===== config.mk =====
export PLATFORM = asap7
export DESIGN_NAME = mul_iter_seq
export DESIGN_NICKNAME = d
export VERILOG_FILES = /design/src/rtl/mul_iter_seq_pkg.sv /design/src/rtl/mul_iter_seq.sv
export SDC_FILE = /design/constraint.sdc
export NUM_CORES = 1
export LEC_CHECK = 0
export ABC_CLOCK_PERIOD_IN_PS = 730
export BUFFER_PORTS_ARGS = -buffer_cell BUFx4_ASAP7_75t_R
export CAP_MARGIN = 25
export CORE_MARGIN = 2.5
export CORE_UTILIZATION = 51
export CORNER = TC
export CTS_CLUSTER_DIAMETER = 20
export DETAILED_ROUTE_END_ITERATION = 10
export GPL_TIMING_DRIVEN = 0
export PLACE_DENSITY = 0.88
export RECOVER_POWER = 25
export SETUP_SLACK_MARGIN = 30.0
export SLEW_MARGIN = 20
export SYNTH_ARGS = -nofsm -noshare
export SYNTH_HDL_FRONTEND = slang
export SYNTH_SLANG_ARGS = --single-unit

===== constraint.sdc =====
# times in ps, capacitances in fF
create_clock -name clk -period 730 [get_ports clk]
set_input_delay 73 -clock clk [delete_from_list [all_inputs] [get_ports clk]]
set_output_delay 73 -clock clk [all_outputs]
set_load 5 [all_outputs]

===== src/rtl/mul_iter_seq_pkg.sv =====
`default_nettype none
// +--------------------------------------------------------------------------+
// | mul_iter_seq_pkg : state encoding and latency constants for the sequencer |
// | rev 1.0                                                                  |
// +--------------------------------------------------------------------------+
package mul_iter_seq_pkg;

  typedef logic [2:0] seq_state_t;

  localparam seq_state_t S_IDLE    = 3'd0;
  localparam seq_state_t S_RD_OPS  = 3'd1;
  localparam seq_state_t S_LAT_OPS = 3'd2;
  localparam seq_state_t S_WR_TMP  = 3'd3;
  localparam seq_state_t S_RD_TMP  = 3'd4;
  localparam seq_state_t S_LAT_TMP = 3'd5;
  localparam seq_state_t S_WR_DST  = 3'd6;
  localparam seq_state_t S_DONE    = 3'd7;

  // done rises SEQ_FIXED_LAT + SEQ_ITER_LAT*N cycles after the start edge
  localparam int SEQ_FIXED_LAT = 4;
  localparam int SEQ_ITER_LAT  = 3;

endpackage
`default_nettype wire


===== src/rtl/mul_iter_seq.sv =====
`default_nettype none
// +--------------------------------------------------------------------------+
// | mul_iter_seq : register-file sequencer computing dst = Rs^N * Rm          |
// | rev 1.0                                                                  |
// +--------------------------------------------------------------------------+
module mul_iter_seq
  import mul_iter_seq_pkg::*;
#(
  parameter int DW = 32,
  parameter int AW = 4,
  parameter int CW = 6
) (
  input  logic          clk,
  input  logic          rst_n,
  input  logic          start,
  input  logic [AW-1:0] src_a_addr,
  input  logic [AW-1:0] src_b_addr,
  input  logic [AW-1:0] tmp_addr,
  input  logic [AW-1:0] dst_addr,
  input  logic [CW-1:0] iter_n,
  output logic          busy,
  output logic          done,
  output logic [AW-1:0] in_address_1,
  output logic [AW-1:0] in_address_2,
  output logic [AW-1:0] in_address_3,
  output logic          read_enable_1,
  output logic          read_enable_2,
  output logic          read_enable_3,
  input  logic [DW-1:0] out_data_1,
  input  logic [DW-1:0] out_data_2,
  input  logic [DW-1:0] out_data_3,
  output logic [AW-1:0] write_address_3,
  output logic [AW-1:0] write_address_4,
  output logic          write_enable_3,
  output logic          write_enable_4,
  output logic [DW-1:0] write_data_3,
  output logic [DW-1:0] write_data_4,
  output logic [DW-1:0] mul_rs,
  output logic [DW-1:0] mul_rm,
  input  logic [DW-1:0] mul_result
);

  seq_state_t    state;
  seq_state_t    state_nxt;
  logic [CW-1:0] count;
  logic [AW-1:0] a_q;
  logic [AW-1:0] b_q;
  logic [AW-1:0] tmp_q;
  logic [AW-1:0] dst_q;

  // State, iteration count, latched addresses and multiplier operands
  always_ff @(posedge clk or negedge rst_n) begin
    if (!rst_n) begin
      state  <= S_IDLE;
      count  <= '0;
      a_q    <= '0;
      b_q    <= '0;
      tmp_q  <= '0;
      dst_q  <= '0;
      mul_rs <= '0;
      mul_rm <= '0;
    end else begin
      state <= state_nxt;
      case (state)
        S_IDLE: begin
          if (start) begin
            a_q   <= src_a_addr;
            b_q   <= src_b_addr;
            tmp_q <= tmp_addr;
            dst_q <= dst_addr;
            count <= iter_n;
          end
        end
        S_LAT_OPS: begin
          mul_rs <= out_data_1;
          mul_rm <= out_data_2;
        end
        S_LAT_TMP: begin
          mul_rm <= out_data_3;
          count  <= count - CW'(1);
        end
        default: ;
      endcase
    end
  end

  always_comb begin
    state_nxt = state;
    case (state)
      S_IDLE:    if (start) state_nxt = S_RD_OPS;
      S_RD_OPS:  state_nxt = S_LAT_OPS;
      S_LAT_OPS: state_nxt = (count == '0) ? S_WR_DST : S_WR_TMP;
      S_WR_TMP:  state_nxt = S_RD_TMP;
      S_RD_TMP:  state_nxt = S_LAT_TMP;
      // count is decremented on this same edge, so test against one
      S_LAT_TMP: state_nxt = (count == CW'(1)) ? S_WR_DST : S_WR_TMP;
      S_WR_DST:  state_nxt = S_DONE;
      S_DONE:    state_nxt = S_IDLE;
      default:   state_nxt = S_IDLE;
    endcase
  end

  always_comb begin
    busy            = (state != S_IDLE);
    done            = 1'b0;
    in_address_1    = '0;
    in_address_2    = '0;
    in_address_3    = '0;
    read_enable_1   = 1'b0;
    read_enable_2   = 1'b0;
    read_enable_3   = 1'b0;
    write_address_3 = '0;
    write_address_4 = '0;
    write_enable_3  = 1'b0;
    write_enable_4  = 1'b0;
    write_data_3    = '0;
    write_data_4    = '0;
    case (state)
      S_RD_OPS: begin
        read_enable_1 = 1'b1;
        read_enable_2 = 1'b1;
        in_address_1  = a_q;
        in_address_2  = b_q;
      end
      S_WR_TMP: begin
        write_enable_3  = 1'b1;
        write_address_3 = tmp_q;
        write_data_3    = mul_result;
      end
      S_RD_TMP: begin
        read_enable_3 = 1'b1;
        in_address_3  = tmp_q;
      end
      S_WR_DST: begin
        write_enable_4  = 1'b1;
        write_address_4 = dst_q;
        write_data_4    = mul_rm;
      end
      S_DONE:  done = 1'b1;
      default: ;
    endcase
  end

endmodule
`default_nettype wire


===== asap7_excerpts/config.mk =====
# Excerpt of asap7/config.mk
# The design's config.mk overrides what is set with ?=.
export DONT_USE_CELLS          = *x1p*_ASAP7* *xp*_ASAP7*
export DONT_USE_CELLS          += SDF* ICG*
export MIN_ROUTING_LAYER       ?= M2
export MIN_CLK_ROUTING_LAYER   ?= M4
export MAX_ROUTING_LAYER       ?= M7

===== asap7_excerpts/tech.lef =====
# Excerpt of asap7/lef/asap7_tech_1x_201209.lef
LAYER M1
  TYPE ROUTING ;
  DIRECTION VERTICAL ;
  PITCH 0.036 ;
  WIDTH 0.018 ;
END M1
LAYER M2
  TYPE ROUTING ;
  DIRECTION HORIZONTAL ;
  WIDTH 0.018 ;
  PITCH 0.045 0.036 ;
END M2
LAYER M3
  TYPE ROUTING ;
  DIRECTION VERTICAL ;
  PITCH 0.036 ;
  WIDTH 0.018 ;
END M3
LAYER M4
  TYPE ROUTING ;
  DIRECTION HORIZONTAL ;
  PITCH 0.048 ;
  WIDTH 0.024 ;
END M4
LAYER M5
  TYPE ROUTING ;
  DIRECTION VERTICAL ;
  PITCH 0.048 ;
  WIDTH 0.024 ;
END M5
LAYER M6
  TYPE ROUTING ;
  DIRECTION HORIZONTAL ;
  PITCH 0.064 ;
  WIDTH 0.032 ;
END M6
LAYER M7
  TYPE ROUTING ;
  DIRECTION VERTICAL ;
  PITCH 0.064 ;
  WIDTH 0.032 ;
  TYPE ROUTING ;
  DIRECTION VERTICAL ;
END M7
# Excerpt of asap7/lef/asap7sc7p5t_28_R_1x_220121a.lef
SITE asap7sc7p5t
  CLASS CORE ;
  SIZE 0.054 BY 0.270 ;
END asap7sc7p5t

===== asap7_excerpts/setRC.tcl =====
# Excerpt of asap7/setRC.tcl
# Resistance in kohm and capacitance in fF, per um of wire. Final timing uses extracted values instead.
set_layer_rc -layer M2 -resistance 4.62311E-02 -capacitance 1.84542E-01
set_layer_rc -layer M3 -resistance 3.63251E-02 -capacitance 1.53955E-01
set_layer_rc -layer M4 -resistance 2.03083E-02 -capacitance 1.89434E-01
set_layer_rc -layer M5 -resistance 1.93005E-02 -capacitance 1.71593E-01
set_layer_rc -layer M6 -resistance 1.18619E-02 -capacitance 1.76146E-01
set_layer_rc -layer M7 -resistance 1.25311E-02 -capacitance 1.47030E-01
set_wire_rc -signal -resistance 3.23151E-02 -capacitance 1.73323E-01
set_wire_rc -clock -resistance 5.13971E-02 -capacitance 1.44549E-01

===== asap7_excerpts/cells.lib =====
/* An excerpt, not the whole library; the values are those that the flow read. Cells: for some kinds
   of gate, the type with the most instances after synthesis of the first run. It also covers part
   of the worst setup path after layout of the first run. Some of that path's arcs have their delay
   table, with only the index points near the path's slews and loads. The other tables are samples,
   cut to their first index points. Units and nominal conditions, the same in each file, are given
   once. Everything else is left out. */
/* asap7/lib/NLDM/asap7sc7p5t_INVBUF_RVT_TT_nldm_220122.lib.gz */
library (asap7sc7p5t_INVBUF_RVT_TT_nldm_211120) {
  delay_model : table_lookup;
  capacitive_load_unit (1,ff);
  leakage_power_unit : "1pW";
  time_unit : "1ps";
  voltage_unit : "1V";
  nom_temperature : 25;
  nom_voltage : 0.7;
  operating_conditions (PVT_0P7V_25C) {
    process : 1;
    temperature : 25;
    voltage : 0.7;
  }
  lu_table_template (delay_template_7x7_x1) {
    variable_1 : input_net_transition;
    variable_2 : total_output_net_capacitance;
  }
  cell (BUFx2_ASAP7_75t_R) {
    area : 0.0729;
    pin (Y) {
      direction : output;
      function : "A";
      max_capacitance : 92.16;
      timing () {
        related_pin : "A";
        timing_sense : positive_unate;
        timing_type : combinational;
        cell_rise (delay_template_7x7_x1) {
          index_1 ("20, 40");
          index_2 ("5.76, 11.52");
          values ( \
            "31.5351, 43.0399", \
            "37.1229, 48.6769" \
          );
        }
      }
    }
    pin (A) {
      direction : input;
      capacitance : 0.534279;
      rise_capacitance : 0.534279;
      fall_capacitance : 0.53423;
    }
  }
  cell (BUFx3_ASAP7_75t_R) {
    area : 0.08748;
    pin (Y) {
      direction : output;
      function : "A";
      max_capacitance : 92.16;
      timing () {
        related_pin : "A";
        timing_sense : positive_unate;
        timing_type : combinational;
        cell_fall (delay_template_7x7_x1) {
          index_1 ("20, 40, 80");
          index_2 ("5.76, 11.52");
          values ( \
            "27.9728, 34.4761", \
            "34.4179, 41.1153", \
            "43.3931, 50.3196" \
          );
        }
      }
    }
    pin (A) {
      direction : input;
      capacitance : 0.62959;
      rise_capacitance : 0.62959;
      fall_capacitance : 0.629566;
    }
  }
  cell (BUFx4_ASAP7_75t_R) {
    area : 0.10206;
    pin (Y) {
      direction : output;
      function : "A";
      max_capacitance : 184.32;
      timing () {
        related_pin : "A";
        timing_sense : positive_unate;
        timing_type : combinational;
        cell_rise (delay_template_7x7_x1) {
          index_1 ("5, 10");
          index_2 ("2.88, 5.76");
          values ( \
            "23.7587, 27.5835", \
            "25.4088, 29.4016" \
          );
        }
      }
    }
    pin (A) {
      direction : input;
      capacitance : 0.538751;
      rise_capacitance : 0.538751;
      fall_capacitance : 0.538594;
    }
  }
  cell (INVx1_ASAP7_75t_R) {
    area : 0.04374;
    leakage_power () {
      value : 51.1588;
    }
    pin (Y) {
      direction : output;
      function : "!A";
      max_capacitance : 46.08;
    }
    pin (A) {
      direction : input;
      capacitance : 0.619928;
      rise_capacitance : 0.619928;
      fall_capacitance : 0.619647;
    }
  }
  cell (INVx2_ASAP7_75t_R) {
    area : 0.05832;
    pin (Y) {
      direction : output;
      function : "!A";
      max_capacitance : 92.16;
      timing () {
        related_pin : "A";
        timing_sense : negative_unate;
        timing_type : combinational;
        cell_rise (delay_template_7x7_x1) {
          index_1 ("40, 80, 160");
          index_2 ("1.44, 2.88, 5.76");
          values ( \
            "14.8689, 20.0835, 27.8112", \
            "20.0249, 27.2426, 38.1003", \
            "27.0267, 36.9854, 52.263" \
          );
        }
      }
    }
    pin (A) {
      direction : input;
      capacitance : 1.19281;
      rise_capacitance : 1.19281;
      fall_capacitance : 1.19161;
    }
  }
}
/* asap7/lib/NLDM/asap7sc7p5t_OA_RVT_TT_nldm_211120.lib.gz */
library (asap7sc7p5t_OA_RVT_TT_nldm_211120) {
  cell (OA21x2_ASAP7_75t_R) {
    area : 0.10206;
    leakage_power () {
      value : 177.822;
    }
    pin (Y) {
      direction : output;
      function : "(A1 * B) + (A2 * B)";
      max_capacitance : 92.16;
    }
    pin (A1) {
      direction : input;
      capacitance : 0.554684;
      rise_capacitance : 0.547145;
      fall_capacitance : 0.554684;
    }
    pin (A2) {
      direction : input;
      capacitance : 0.584891;
      rise_capacitance : 0.583924;
      fall_capacitance : 0.584891;
    }
    pin (B) {
      direction : input;
      capacitance : 0.572654;
      rise_capacitance : 0.572654;
      fall_capacitance : 0.565111;
    }
  }
}
/* asap7/lib/NLDM/asap7sc7p5t_SEQ_RVT_TT_nldm_220123.lib */
library (asap7sc7p5t_SEQ_RVT_TT_nldm_220123) {
  lu_table_template (delay_template_7x7) {
    variable_1 : input_net_transition;
    variable_2 : total_output_net_capacitance;
  }
  power_lut_template (passive_power_template_7x1) {
    variable_1 : input_transition_time;
  }
  cell (DFFASRHQNx1_ASAP7_75t_R) {
    area : 0.37908;
    leakage_power () {
      value : 288.555;
    }
    pin (QN) {
      direction : output;
      function : "IQN";
      max_capacitance : 46.08;
      timing () {
        related_pin : "CLK";
        timing_sense : non_unate;
        timing_type : rising_edge;
        cell_fall (delay_template_7x7) {
          index_1 ("20, 40, 80");
          index_2 ("1.44, 2.88, 5.76, 11.52");
          values ( \
            "63.2169, 72.3062, 85.7377, 107.359", \
            "68.8819, 77.9739, 91.4094, 113.046", \
            "77.1001, 86.1947, 99.6339, 121.274" \
          );
        }
      }
    }
    pin (CLK) {
      direction : input;
      capacitance : 0.462899;
      rise_capacitance : 0.462899;
      fall_capacitance : 0.461096;
      internal_power () {
        when : "(!D * !RESETN * !SETN * !QN)";
        rise_power (passive_power_template_7x1) {
          index_1 ("5, 10");
          values ( \
            "0.267014, 0.264108" \
          );
        }
      }
    }
    pin (D) {
      direction : input;
      capacitance : 0.561679;
      rise_capacitance : 0.561679;
      fall_capacitance : 0.558755;
    }
    pin (RESETN) {
      direction : input;
      capacitance : 0.73979;
      rise_capacitance : 0.73979;
      fall_capacitance : 0.737324;
    }
    pin (SETN) {
      direction : input;
      capacitance : 1.07945;
      rise_capacitance : 1.07724;
      fall_capacitance : 1.07945;
    }
    ff (IQN,IQNN) {
      clear : "!SETN";
      clocked_on : "CLK";
      next_state : "!D";
      preset : "!RESETN";
    }
  }
}
/* asap7/lib/NLDM/asap7sc7p5t_SIMPLE_RVT_TT_nldm_211120.lib.gz */
library (asap7sc7p5t_SIMPLE_RVT_TT_nldm_211120) {
  lu_table_template (delay_template_7x7_x1) {
    variable_1 : input_net_transition;
    variable_2 : total_output_net_capacitance;
  }
  power_lut_template (power_template_7x7_x1) {
    variable_1 : input_transition_time;
    variable_2 : total_output_net_capacitance;
  }
  cell (AND2x2_ASAP7_75t_R) {
    area : 0.08748;
    pin (Y) {
      direction : output;
      function : "(A * B)";
      max_capacitance : 92.16;
      timing () {
        related_pin : "B";
        timing_sense : positive_unate;
        timing_type : combinational;
        cell_rise (delay_template_7x7_x1) {
          index_1 ("20, 40");
          index_2 ("1.44, 2.88");
          values ( \
            "24.0901, 27.6689", \
            "29.1856, 32.8519" \
          );
        }
      }
    }
    pin (A) {
      direction : input;
      capacitance : 0.483326;
      rise_capacitance : 0.483326;
      fall_capacitance : 0.470103;
    }
    pin (B) {
      direction : input;
      capacitance : 0.526322;
      rise_capacitance : 0.526025;
      fall_capacitance : 0.526322;
    }
  }
  cell (NOR2x1_ASAP7_75t_R) {
    area : 0.08748;
    leakage_power () {
      value : 82.0628;
    }
    pin (Y) {
      direction : output;
      function : "(!A * !B)";
      max_capacitance : 46.08;
      internal_power () {
        related_pin : "B";
        rise_power (power_template_7x7_x1) {
          index_1 ("5, 10");
          index_2 ("0.72, 1.44, 2.88");
          values ( \
            "0.228081, 0.232551, 0.235763", \
            "0.22085, 0.227728, 0.229636" \
          );
        }
      }
    }
    pin (A) {
      direction : input;
      capacitance : 1.00136;
      rise_capacitance : 0.963743;
      fall_capacitance : 1.00136;
    }
    pin (B) {
      direction : input;
      capacitance : 1.01718;
      rise_capacitance : 1.01718;
      fall_capacitance : 1.01471;
    }
  }
  cell (OR3x1_ASAP7_75t_R) {
    area : 0.08748;
    pin (Y) {
      direction : output;
      function : "(A) + (B) + (C)";
      max_capacitance : 46.08;
      timing () {
        related_pin : "B";
        timing_sense : positive_unate;
        timing_type : combinational;
        cell_fall (delay_template_7x7_x1) {
          index_1 ("20, 40");
          index_2 ("5.76, 11.52, 23.04");
          values ( \
            "50.7821, 69.9154, 107.366", \
            "55.3883, 74.5117, 111.955" \
          );
        }
      }
    }
    pin (A) {
      direction : input;
      capacitance : 0.591509;
      rise_capacitance : 0.591509;
      fall_capacitance : 0.589412;
    }
    pin (B) {
      direction : input;
      capacitance : 0.553062;
      rise_capacitance : 0.541743;
      fall_capacitance : 0.553062;
    }
    pin (C) {
      direction : input;
      capacitance : 0.553348;
      rise_capacitance : 0.540973;
      fall_capacitance : 0.553348;
    }
  }
}

# Yosys cells after proc, flatten, opt, wreduce, memory -nomap -nowiden
# Index checks and enable logic that the tools add are counted.
[word_totals]
output_inout_bits = 155
word_cells = 44
reg_bits = 89
in_bits = 153
[op_classes]
eq_ne = 9
reduce_logical = 7
n_addsub = 1
mux = 19
[ops]
columns = ["cell", "n"]
rows = [
  ["$mux W32", 2],
  ["$pmux W32 S2", 1],
  ["$pmux W3 S8", 1],
  ["$mux W4", 5],
  ["$eq A3 B3 Y1 const B", 4],
  ["$pmux W6 S2", 1],
  ["$mux W3", 3],
  ["$eq A3 B2 Y1 const B", 2],
  ["$eq A6 B1 Y1 const B", 1],
  ["$logic_not A6 Y1", 1],
  ["$mux W6", 1],
  ["$sub A6 B1 Y6 const B", 1],
  ["$mux W1", 5],
  ["$reduce_and A2 Y1", 2],
  ["$reduce_bool A2 Y1", 2],
  ["$eq A3 B1 Y1 const B", 1],
  ["$logic_not A3 Y1", 1],
  ["$reduce_bool A3 Y1", 1],
  ["$ne A2 B2 Y1 const B", 1],
]

# Longest topological paths before layout
# Gate-level depths: netlist of the first run.
[logic_depth]
ltp_word = 3
mapped_depth = 7
ltp_nobuf = 4

# Least setup slack after synthesis of the first run
# Ideal clock, no wire load.
[synth_path]
path_type = "register -> output"
from = "register state[2]"
to = "output read_enable_2"
t_arrival_ps = 257.1
path_buffers = 4
setup_slack_ps = 399.9
stages_incl_launch_ff = 8
required_time_ps = 657.0
path_cell_list = "DFFASRHQNx1 -> BUFx6f -> INVx1 -> BUFx2 -> OR3x1 -> BUFx2 -> INVx1 -> BUFx2"
[synth_between]
elab_chain_cells = 2
[synth_lines]
columns = ["item", "line", "rtl"]
rows = [
  ["start: declaration", "mul_iter_seq.sv:43", "seq_state_t state;"],
  ["start signal: assignment", "mul_iter_seq.sv:63", "state <= state_nxt;"],
  ["$eq A3 B1 Y1", "-", ""],
  ["$mux W1", "-", ""],
  ["end: declaration", "mul_iter_seq.sv:27", "output logic read_enable_2,"],
]
# Every way passes these cells.

# Worst setup path in the final report of the first run
[layout_path]
from = "register state[0]"
to = "output write_data_3[6]"
[layout_between]
elab_chain_cells = 2
[layout_lines]
columns = ["item", "line", "rtl"]
rows = [
  ["$eq A3 B2 Y1", "mul_iter_seq.sv:118", "case (state)"],
  ["$mux W32", "mul_iter_seq.sv:118", ""],
  ["end: declaration", "mul_iter_seq.sv:36", "output logic [DW-1:0] write_data_3,"],
]
# Every way passes these cells.

# Use of the excerpt's cells after synthesis of the first run
[synth_cells_by_type]
columns = ["cell_type", "n", "total_area_um2"]
rows = [
  ["NOR2x1", 101, 8.835],
  ["DFFASRHQNx1", 89, 33.738],
  ["INVx1", 78, 3.412],
  ["OA21x2", 66, 6.736],
  ["AND2x2", 35, 3.062],
  ["BUFx2", 28, 2.041],
  ["BUFx3", 11, 0.962],
  ["OR3x1", 8, 0.700],
  ["INVx2", 1, 0.058],
  ["other types (17)", 116, 13.209],
  ["all cells", 533, 72.754],
]

# Cell delays on the worst setup path of the routed design of the first run
# With extracted wires. A load is pins plus wire; the timer also models wire resistance, so a delay can differ from the table's value at that load.
[layout_launch]
path_type = "register -> output"
launch_clock_arrival_ps = 64.4
[layout_arcs]
columns = ["cell_type", "pins", "edge_in_out", "wire_delay_in_ps", "input_slew_ps", "load_cap_fF", "arc_delay_ps"]
rows = [
  ["DFFASRHQNx1", "CLK to QN", "rise to fall", 0.0, 27.0, 4.16, 80.1],
  ["BUFx3", "A to Y", "fall to fall", 0.4, 48.4, 6.87, 37.4],
  ["OR3x1", "B to Y", "fall to fall", 0.3, 21.6, 7.01, 54.4],
  ["INVx2", "A to Y", "fall to rise", 1.6, 56.6, 3.57, 25.1],
  ["BUFx2", "A to Y", "rise to rise", 0.3, 30.0, 6.48, 35.3],
  ["AND2x2", "B to Y", "rise to rise", 1.0, 33.8, 0.71, 25.7],
  ["BUFx4", "A to Y", "rise to rise", 0.1, 9.2, 5.56, 28.4],
]
[layout_path_end]
t_arrival_ps = 355.5
required_time_ps = 657.0
setup_slack_ps = 301.5

==> impl_metrics.json, run 1 <==
{
  "status": "finished, final reports clean",
  "syn_area_per_cell_um2": 0.136,
  "timing.rr.end": "mul_rm[28]$_DFFE_PN0P_",
  "drive_gt1_frac": 0.510,
  "cp_max_fo": 10,
  "slew_viol_final": 0,
  "hold_viol": 0,
  "ant_nets": 0,
  "p_int_mw": 0.666,
  "hpwl_um": 2220,
  "hp-class": "input pin to async pin",
  "final_nets": 1095,
  "p_per_area_mw_per_mm2": 10600,
  "synth_top_cell_area_share": 0.464,
  "rows": 43,
  "gp_congestion": 0.589,
  "reg2reg_slack_ps": 468,
  "cts-buffers-inserted": 9,
  "worstReg2RegStart": "state[0]$_DFFE_PN0P_",
  "drcViolationCount": 0,
  "die_h_um": 16.9,
  "synth_adder_area_share": 0,
  "die_area_um2": 287,
  "grt_pass1_wl_um": 3780,
  "fillers": 658,
  "syn-instance-count": 533,
  "clk_latency_ps": 64,
  "grt_pass1_vias": 6400,
  "finalInstanceArea_um2": 112,
  "synth_compound_area_frac": 0.242,
  "cts_root_buffer": "BUFx4",
  "finClkSkew_ps": 4.32,
  "setup_viol": 0,
  "drtIter0Drc": 204,
  "track_usage": 0.107,
  "p_clk_frac": 0.073,
  "timing.final.crit_share": 0.587,
  "start_util": 0.527,
  "final_cell_mix": "BUFx4, NOR2x1, DFFASRHQNx1, TIEHIx1, INVx1",
  "vdd_drop_max_v": 0.00356,
  "wl_per_cell_um": 2.56,
  "die_w_um": 16.9,
  "max-slew-margin-rel": 0.399,
  "dp.cells": 1014,
  "cts-resized-gates": 0,
  "cts_hold_buf": 0,
  "rsz0062_at_grt": "false",
  "insertedDiodeCount": 0,
  "numPortBuffers": 307,
  "critPathArrivalTime_ps": 356,
  "htree_levels": 3,
  "path_clk_slew_ps": 27,
  "ys_seq_elements": 89,
  "synth_xor_area_frac": 0.00220,
  "synth_area_leaders": "DFFASRHQNx1, NOR2x1, OA21x2, AO221x1, AO21x1",
  "final_core_util": 0.815,
  "netlist_area_um2": 72.8,
  "p_switching_mw": 0.522,
  "seq_area_frac_synth": 0.464,
  "seqPwrFrac": 0.261,
  "final-instance-count-excl-fill": 1033,
  "synth.yosys.warnings": 1,
  "post_dp_cell_area_um2": 110,
  "tritoncts": "done",
  "regArea_um2": 33.7,
  "cp-start-kind": "flip-flop",
  "finalSetupTns_ps": 0,
  "via_per_inst": 6.63,
  "cap_violations": 0,
  "vias": 6848,
  "dr.pass1.iters": 4,
  "coreArea_um2": 138,
  "path_class": "flip-flop to output pin",
  "comb_power_share": 0.667,
  "clockBufferDepth": 2,
  "crit_path_end_kind": "output pin",
  "wl_m3_um": 1100,
  "totalWireLength_um": 2650,
  "wl_m4_um": 507,
  "ys.flop_type": "DFFASRHQNx1",
  "clock_sinks": 89,
  "max_freq_mhz": 2330,
  "areaGrowthSynthToFinish_pct": 54.5,
  "wl_m2_um": 725,
  "sw_frac_of_total": 0.439,
  "pin_count": 308,
  "grt_overflow": 0,
  "synth_simple_gate_area_frac": 0.193,
  "synth-async-reset-ratio": 1.00,
  "synth_cell_type_count": 26,
  "period_minus_slack_ps": 429,
  "yosysTopAreaCell": "DFFASRHQNx1",
  "grt_start_max_net_pins": 90,
  "ff2ff_path_depth": 5,
  "worstMarginPinSlew_ps": 192,
  "layout_commonest_cell": "BUFx4",
  "total_leakage_power_nw": 94.5,
  "cts_setup_buffers": 0,
  "worstPathRequired_ps": 657,
  "synth_comb_area_leader": "compound AO/OA/AOI/OAI gates",
  "multi_input_area_um2": 31.9
}
final cells by class:
class                           instances  area share
Sequential cell                        89       0.300
Timing Repair Buffer                  310       0.281
Multi-Input combinational cell        320       0.283
Tap cell                               86      0.0223
Clock buffer                           13      0.0128
Tie cell                               89      0.0346
Clock inverter                          3     0.00246
Inverter                               79      0.0309
Buffer                                 44      0.0324
power groups by stage:
stage / Sequential (mW) / Clock, mW / Combinational (mW)
after detailed placement: 0.314 / 0 / 0.792
after CTS: 0.310 / 0.0867 / 0.794
final: 0.310 / 0.0864 / 0.793
after global routing: 0.314 / 0.0910 / 0.822
after floorplan: 0.307 / 0 / 0.560
after global placement: 0.312 / 0 / 0.782
how the worst max path moves through the flow:
stage                               startpoint               end  slack (ps)  cells after the start
after floorplan           state[2]$_DFFE_PN0P_     read_enable_2         400                      7
after global placement    state[0]$_DFFE_PN0P_   write_data_3[4]         379                      6
after detailed placement  state[0]$_DFFE_PN0P_  write_data_3[15]         375                      6
after CTS                 state[0]$_DFFE_PN0P_  write_data_3[15]         301                      6
after global routing      state[0]$_DFFE_PN0P_  write_data_3[15]         285                      6
final                     state[0]$_DFFE_PN0P_   write_data_3[6]         301                      6
sequential cells by signal, summed over array words and instances (netlist names):
name    flops
mul_rm     32
dst_q       4
count       6
b_q         4
mul_rs     32
state       3
tmp_q       4
a_q         4
per-layer routing:
| layer | track usage | part of all wire | up-vias |
|---|---|---|---|
| M7 | 0 | 0 | - |
| M6 | 0 | 0 | 0 |
| M5 | 0.0690 | 0.12 | 0 |
| M4 | 0.0802 | 0.19 | 212 |
| M3 | 0.189 | 0.42 | 669 |
| M2 | 0.195 | 0.27 | 3497 |
| M1 | - | - | 2470 |
stage by stage:
step / power, mW / hold slack [ps] / setup slack (ps)
floorplan: 0.866 / 51.8 / 400
global placement: 1.09 / 76.8 / 379
detailed placement: 1.11 / 77.2 / 375
CTS: 1.19 / 29.6 / 301
global route: 1.23 / 10.9 / 285
finish: 1.19 / 15.8 / 301
synthesized netlist by cell type (2+ instances only):
master / number
BUFx4f: 3
BUFx3: 11
NAND2x1: 3
DFFASRHQNx1: 89
AO21x1: 50
AO221x1: 32
BUFx6f: 2
AND3x1: 5
OAI21x1: 4
OA21x2: 66
OR3x1: 8
NOR2x1: 101
INVx1: 78
BUFx2: 28
OA211x2: 3
AND2x2: 35
AO222x2: 4
AND4x1: 3
critical path, cell delays in order (launching register included):
cell and delay (ps):
DFFASRHQNx1 80, BUFx3 37, OR3x1 54, INVx2 25
BUFx2 35, AND2x2 26, BUFx4 28
cells by family (layout without fill, tap and decap cells):
kind of cell | Yosys count | count (layout)
other | 1 | 89
AND/OR/NAND/NOR | 158 | 158
flip-flops | 89 | 89
buffers and inverters | 123 | 449
XOR/XNOR | 1 | 1
AO/OA/AOI/OAI | 161 | 161
No activity file was read; power rests on OpenSTA's default activity.
==> run 2, diff against run 1 <==
Settings changed: ABC_CLOCK_PERIOD_IN_PS 730 to 350, CORE_UTILIZATION 51 to 43, PLACE_DENSITY 0.88 to 0.79.
Clock period 730 ps to 350 ps, I/O delays scaled along.
==> run 2 against run 1 <==
Effect of this change: the flow now finishes with violations (max-slew violations); largest power group unchanged; final area rose by 15%; routed wire length rose by 8.5%; setup slack got worse by 280 ps; critical path type unchanged; die area rose by 13%; clock power rose by 130%.
==> impl_metrics.json, run 2 (synthesized netlist as in run 1, its figures left out) <==
{
  "timing.final.crit_share": 0.951,
  "insertedDiodeCount": 0,
  "vias": 7359,
  "p_int_mw": 1.59,
  "drcViolationCount": 0,
  "drtIter0Drc": 190,
  "sw_frac_of_total": 0.430,
  "ant_nets": 0,
  "seqPwrFrac": 0.240,
  "pin_count": 308,
  "die_w_um": 18.0,
  "via_per_inst": 6.39,
  "layout_commonest_cell": "BUFx4",
  "hpwl_um": 2200,
  "worstMarginPinSlew_ps": 413,
  "cts_root_buffer": "BUFx4",
  "slew_viol_final": 90,
  "grt_start_max_net_pins": 90,
  "comb_power_share": 0.689,
  "cap_violations": 0,
  "cp_max_fo": 10,
  "grt_pass1_vias": 6889,
  "track_usage": 0.101,
  "clockBufferDepth": 2,
  "clock_sinks": 89,
  "top_regs": "mul_rm: 32 flops, mul_rs: 32 flops, count: 6 flops",
  "tritoncts": "done",
  "dr.pass1.iters": 4,
  "vdd_drop_max_v": 0.00615,
  "htree_levels": 3,
  "finalSetupTns_ps": 0,
  "rows": 47,
  "p_clk_frac": 0.071,
  "wl_per_cell_um": 2.49,
  "max-slew-margin-rel": -0.291,
  "hp-class": "input pin to flip-flop",
  "setup_viol": 0,
  "max_freq_mhz": 3000,
  "grt_overflow": 0,
  "gp_congestion": 0.581,
  "p_per_area_mw_per_mm2": 21500,
  "rsz0062_at_grt": "true",
  "cp-start-kind": "flip-flop",
  "path_clk_slew_ps": 29,
  "total_leakage_power_nw": 125,
  "crit_path_end_kind": "output pin",
  "clk_latency_ps": 66,
  "drive_gt1_frac": 0.599,
  "power_mw": 2.79,
  "final_cell_mix": "BUFx4, BUFx2, DFFASRHQNx1, TIEHIx1, BUFx6f",
  "fillers": 767,
  "totalWireLength_um": 2870,
  "numPortBuffers": 307,
  "worstPathRequired_ps": 315,
  "coreArea_um2": 164,
  "hold_viol": 0,
  "path_class": "flip-flop to output pin",
  "grt_pass1_wl_um": 4070,
  "die_h_um": 18.0,
  "cts-buffers-inserted": 9,
  "areaGrowthSynthToFinish_pct": 78.4,
  "p_switching_mw": 1.20,
  "critPathArrivalTime_ps": 298,
  "finClkSkew_ps": 4.30,
  "die_area_um2": 324,
  "period_minus_slack_ps": 333,
  "final_nets": 1206,
  "violations": "max-slew violations",
  "start_util": 0.442,
  "status": "finished, violations left"
}
## run 2: final timing paths
| check | slack (ps) | to | cells after the start | startpoint |
|---|---|---|---|---|
| worst max-delay path | 17 | write_data_3[11] | 6 | state[0]$_DFFE_PN0P_ |
| worst min-delay path | 9 | mul_rs[12]$_DFFE_PN0P_ | 3 | out_data_1[12] |
| worst max register to register | 51 | mul_rs[2]$_DFFE_PN0P_ | 9 | state[1]$_DFFE_PN0P_ |
| worst min register to register | 76 | mul_rs[8]$_DFFE_PN0P_ | 2 | mul_rs[8]$_DFFE_PN0P_ |
| max in group asynchronous | 220 | mul_rm[22]$_DFFE_PN0P_ | 1 | rst_n |
| min in group asynchronous | 50 | mul_rs[13]$_DFFE_PN0P_ | 1 | rst_n |
## run 2: layout make-up
cell class / instances / area (um^2) / area share
Timing Repair Buffer: 421 / 44.4 / 0.342
Multi-Input combinational cell: 320 / 34.7 / 0.267
Sequential cell: 89 / 33.7 / 0.260
Buffer: 44 / 4.87 / 0.0375
Tie cell: 89 / 3.89 / 0.0300
Inverter: 79 / 3.63 / 0.0280
Tap cell: 94 / 2.74 / 0.0211
Clock buffer: 12 / 1.47 / 0.0113
Clock inverter: 4 / 0.408 / 0.00315
## run 2: stage by stage
stage               instance area, um^2  utilization  hold WS (ps)  std cells  worst slack (ps)
finish                              130        0.789          9.07       1152              17.1
global route                        130        0.789          4.22       1152              6.03
CTS                                 124        0.751        0.0216       1137              15.9
detailed placement                  111        0.673          67.5       1022              34.4
global placement                    111        0.673          67.2       1022              36.6
floorplan                          76.6            -          13.8        621              57.9
## run 2: routing by layer
metal	vias up	track usage	routed length, um
M3	674	0.182	1230
M7	-	0	0
M1	2692	-	-
M6	0	0	0
M5	0	0.0671	315
M2	3781	0.188	868
M4	212	0.0669	458
## run 2: power groups by stage
stage | Clock, mW | Combinational, mW | Sequential [mW]
2_1_floorplan | 0 | 1.17 | 0.640
3_3_place_gp | 0 | 1.64 | 0.652
3_5_place_dp | 0 | 1.65 | 0.654
4_1_cts | 0.198 | 1.79 | 0.650
5_1_grt | 0.207 | 1.99 | 0.679
6_report | 0.197 | 1.92 | 0.670
## run 2: critical path: stages (launching register included)
cell	delay, ps
DFFASRHQNx1	72
BUFx6f	26
OR3x2	40
INVx4	18
BUFx6f	23
AND2x2	21
BUFx4	28
## run 2: what timing repair did
item | CTS | global route
hold buffers | 83 | 1
setup endpoints to repair | 84 | 86
gates cloned | 1 | 4
setup buffers | 15 | 10
gates resized for setup | 113 | 133
pin swaps | 1 | 10
endpoints found under the hold margin | 83 | 1
==> run 3, diff against run 2 <==
Settings changed: PLACE_DENSITY 0.79 to unset, PLACE_DENSITY_LB_ADDON set to 0.08.
==> run 3 against run 2 <==
Effect of this change: the run now ends clean; clock power decreased by 9%; combinational power grew 2%; sequential share of layout area is 0.27 points lower; first-iteration DRC count is 4.2% lower; critical endpoint unchanged; largest cell class unchanged; largest power group unchanged.
==> impl_metrics.json, run 3 (synthesized netlist as in run 1, its figures left out) <==
{
  "grt_pass1_vias": 7211,
  "period_minus_slack_ps": 333,
  "wl_m2_um": 919,
  "die_area_um2": 324,
  "fillers": 701,
  "areaGrowthSynthToFinish_pct": 80.3,
  "grt_pass1_wl_um": 4380,
  "drtIter0Drc": 182,
  "hold_viol": 0,
  "worstPathCellList": "BUFx6f > BUFx6f > OR3x2 > INVx4 > BUFx6f > AND2x2 > BUFx6f",
  "top_regs": "mul_rm: 32 flops, mul_rs: 32 flops, count: 6 flops",
  "regArea_um2": 33.7,
  "max-slew-margin-rel": 0.355,
  "cp-start-kind": "flip-flop",
  "clock_sinks": 89,
  "total_leakage_power_nw": 129,
  "finClkSkew_ps": 4.37,
  "coreArea_um2": 164,
  "hpwl_um": 2230,
  "htree_levels": 3,
  "dr.pass1.iters": 4,
  "max_freq_mhz": 3000,
  "dpl_worst_slack_ps": 36.8,
  "multi_input_area_um2": 35.4,
  "wl_m4_um": 452,
  "slew_viol_final": 0,
  "via_per_inst": 6.59,
  "start_util": 0.442,
  "p_per_area_mw_per_mm2": 21400,
  "ant_nets": 0,
  "tritoncts": "done",
  "grt_overflow": 0,
  "gp_congestion": 0.576,
  "die_h_um": 18.0,
  "cp_max_fo": 7,
  "totalWireLength_um": 3100,
  "worstMarginPinSlew_ps": 207,
  "numPortBuffers": 307,
  "clockBufferDepth": 2,
  "final_nets": 1209,
  "critPathMostFrequentCell": "BUFx6f",
  "final_cell_mix": "BUFx4, BUFx2, BUFx6f",
  "cts-buffers-inserted": 9,
  "drcViolationCount": 0,
  "clk_latency_ps": 67,
  "worst_path_max_delay_cell": "DFFASRHQNx1",
  "status": "finished, final reports clean",
  "vdd_drop_max_v": 0.00537,
  "path_class": "flip-flop to output pin",
  "layout_commonest_cell": "BUFx4",
  "cts_root_buffer": "BUFx4",
  "crit_path_end_kind": "output pin",
  "fin_ws_ps": 16.8,
  "pin_count": 308,
  "wl_m3_um": 1450,
  "drive_gt1_frac": 0.603,
  "hp-class": "input pin to async pin",
  "track_usage": 0.109,
  "cap_violations": 0,
  "slowest_delay_ps": 63,
  "insertedDiodeCount": 0,
  "path_clk_slew_ps": 30,
  "rsz0062_at_grt": "true",
  "critPathArrivalTime_ps": 298,
  "finalSetupTns_ps": 0,
  "rows": 47,
  "grt_start_max_net_pins": 90,
  "wl_per_cell_um": 2.69,
  "worstPathRequired_ps": 315,
  "vias": 7601,
  "timing.final.crit_share": 0.952,
  "die_w_um": 18.0,
  "setup_viol": 0
}
-- run 3: metal layers --
layer / track usage / up-vias / part of all wire
M5: 0.0567 / 0 / 0.091
M7: 0 / - / 0
M4: 0.0621 / 198 / 0.15
M6: 0 / 0 / 0
M3: 0.216 / 696 / 0.47
M2: 0.203 / 4010 / 0.30
M1: - / 2697 / -
-- run 3: where the power goes --
group | switching (mW) | total [mW] | internal (mW)
logic | 0.972 | 1.96 | 0.992
registers | 0.146 | 0.669 | 0.523
clock network | 0.112 | 0.179 | 0.0667
total | 1.23 | 2.81 | 1.58
-- run 3: what timing repair did --
item | in CTS | in global routing
pin swaps | 17 | 12
hold endpoints to repair | 84 | 19
setup endpoints to repair | 85 | 90
hold buffers | 84 | 2
gates cloned | 7 | 0
setup buffers | 18 | 4
gates resized for setup | 274 | 20
-- run 3: cell type report --
class	count	area share
tie cells	89	0.0297
clock buffers	10	0.00856
plain buffers	44	0.0361
multi-input cells	320	0.270
inverters	79	0.0275
well taps	94	0.0209
flip-flops and latches	89	0.257
repair buffers	424	0.346
clock inverters	5	0.00367
-- run 3: worst max-delay path, delay by kind of cell (launching register included) --
kind / cells / cell delay [ps]
and+or+nand+nor: 2 / 61
DFF: 1 / 63
buffers and inverters: 5 / 102
-- run 3: per-stage QoR --
stage	power [mW]	area, um^2	cells	utilization	hold WS [ps]
global placement	2.29	111	1022	0.673	67.3
CTS	2.76	130	1146	0.789	5.46
global route	2.89	131	1154	0.798	-2.04
detailed placement	2.31	111	1022	0.673	67.5
finish	2.81	131	1154	0.798	2.22
floorplan	1.81	76.6	621	-	13.8
-- run 3: worst paths after layout --
path,slack (ps),cells after the start,to,startpoint
min,2,3,mul_rm[1]$_DFFE_PN0P_,rst_n
min in group clk,8,3,mul_rs[20]$_DFFE_PN0P_,out_data_1[20]
min reg2reg,77,2,mul_rs[14]$_DFFE_PN0P_,mul_rs[14]$_DFFE_PN0P_
max,17,7,write_data_3[11],state[1]$_DFFE_PN0P_
max in group asynchronous,263,3,mul_rs[22]$_DFFE_PN0P_,rst_n
max reg2reg,47,10,mul_rs[25]$_DFFE_PN0P_,state[2]$_DFFE_PN0P_
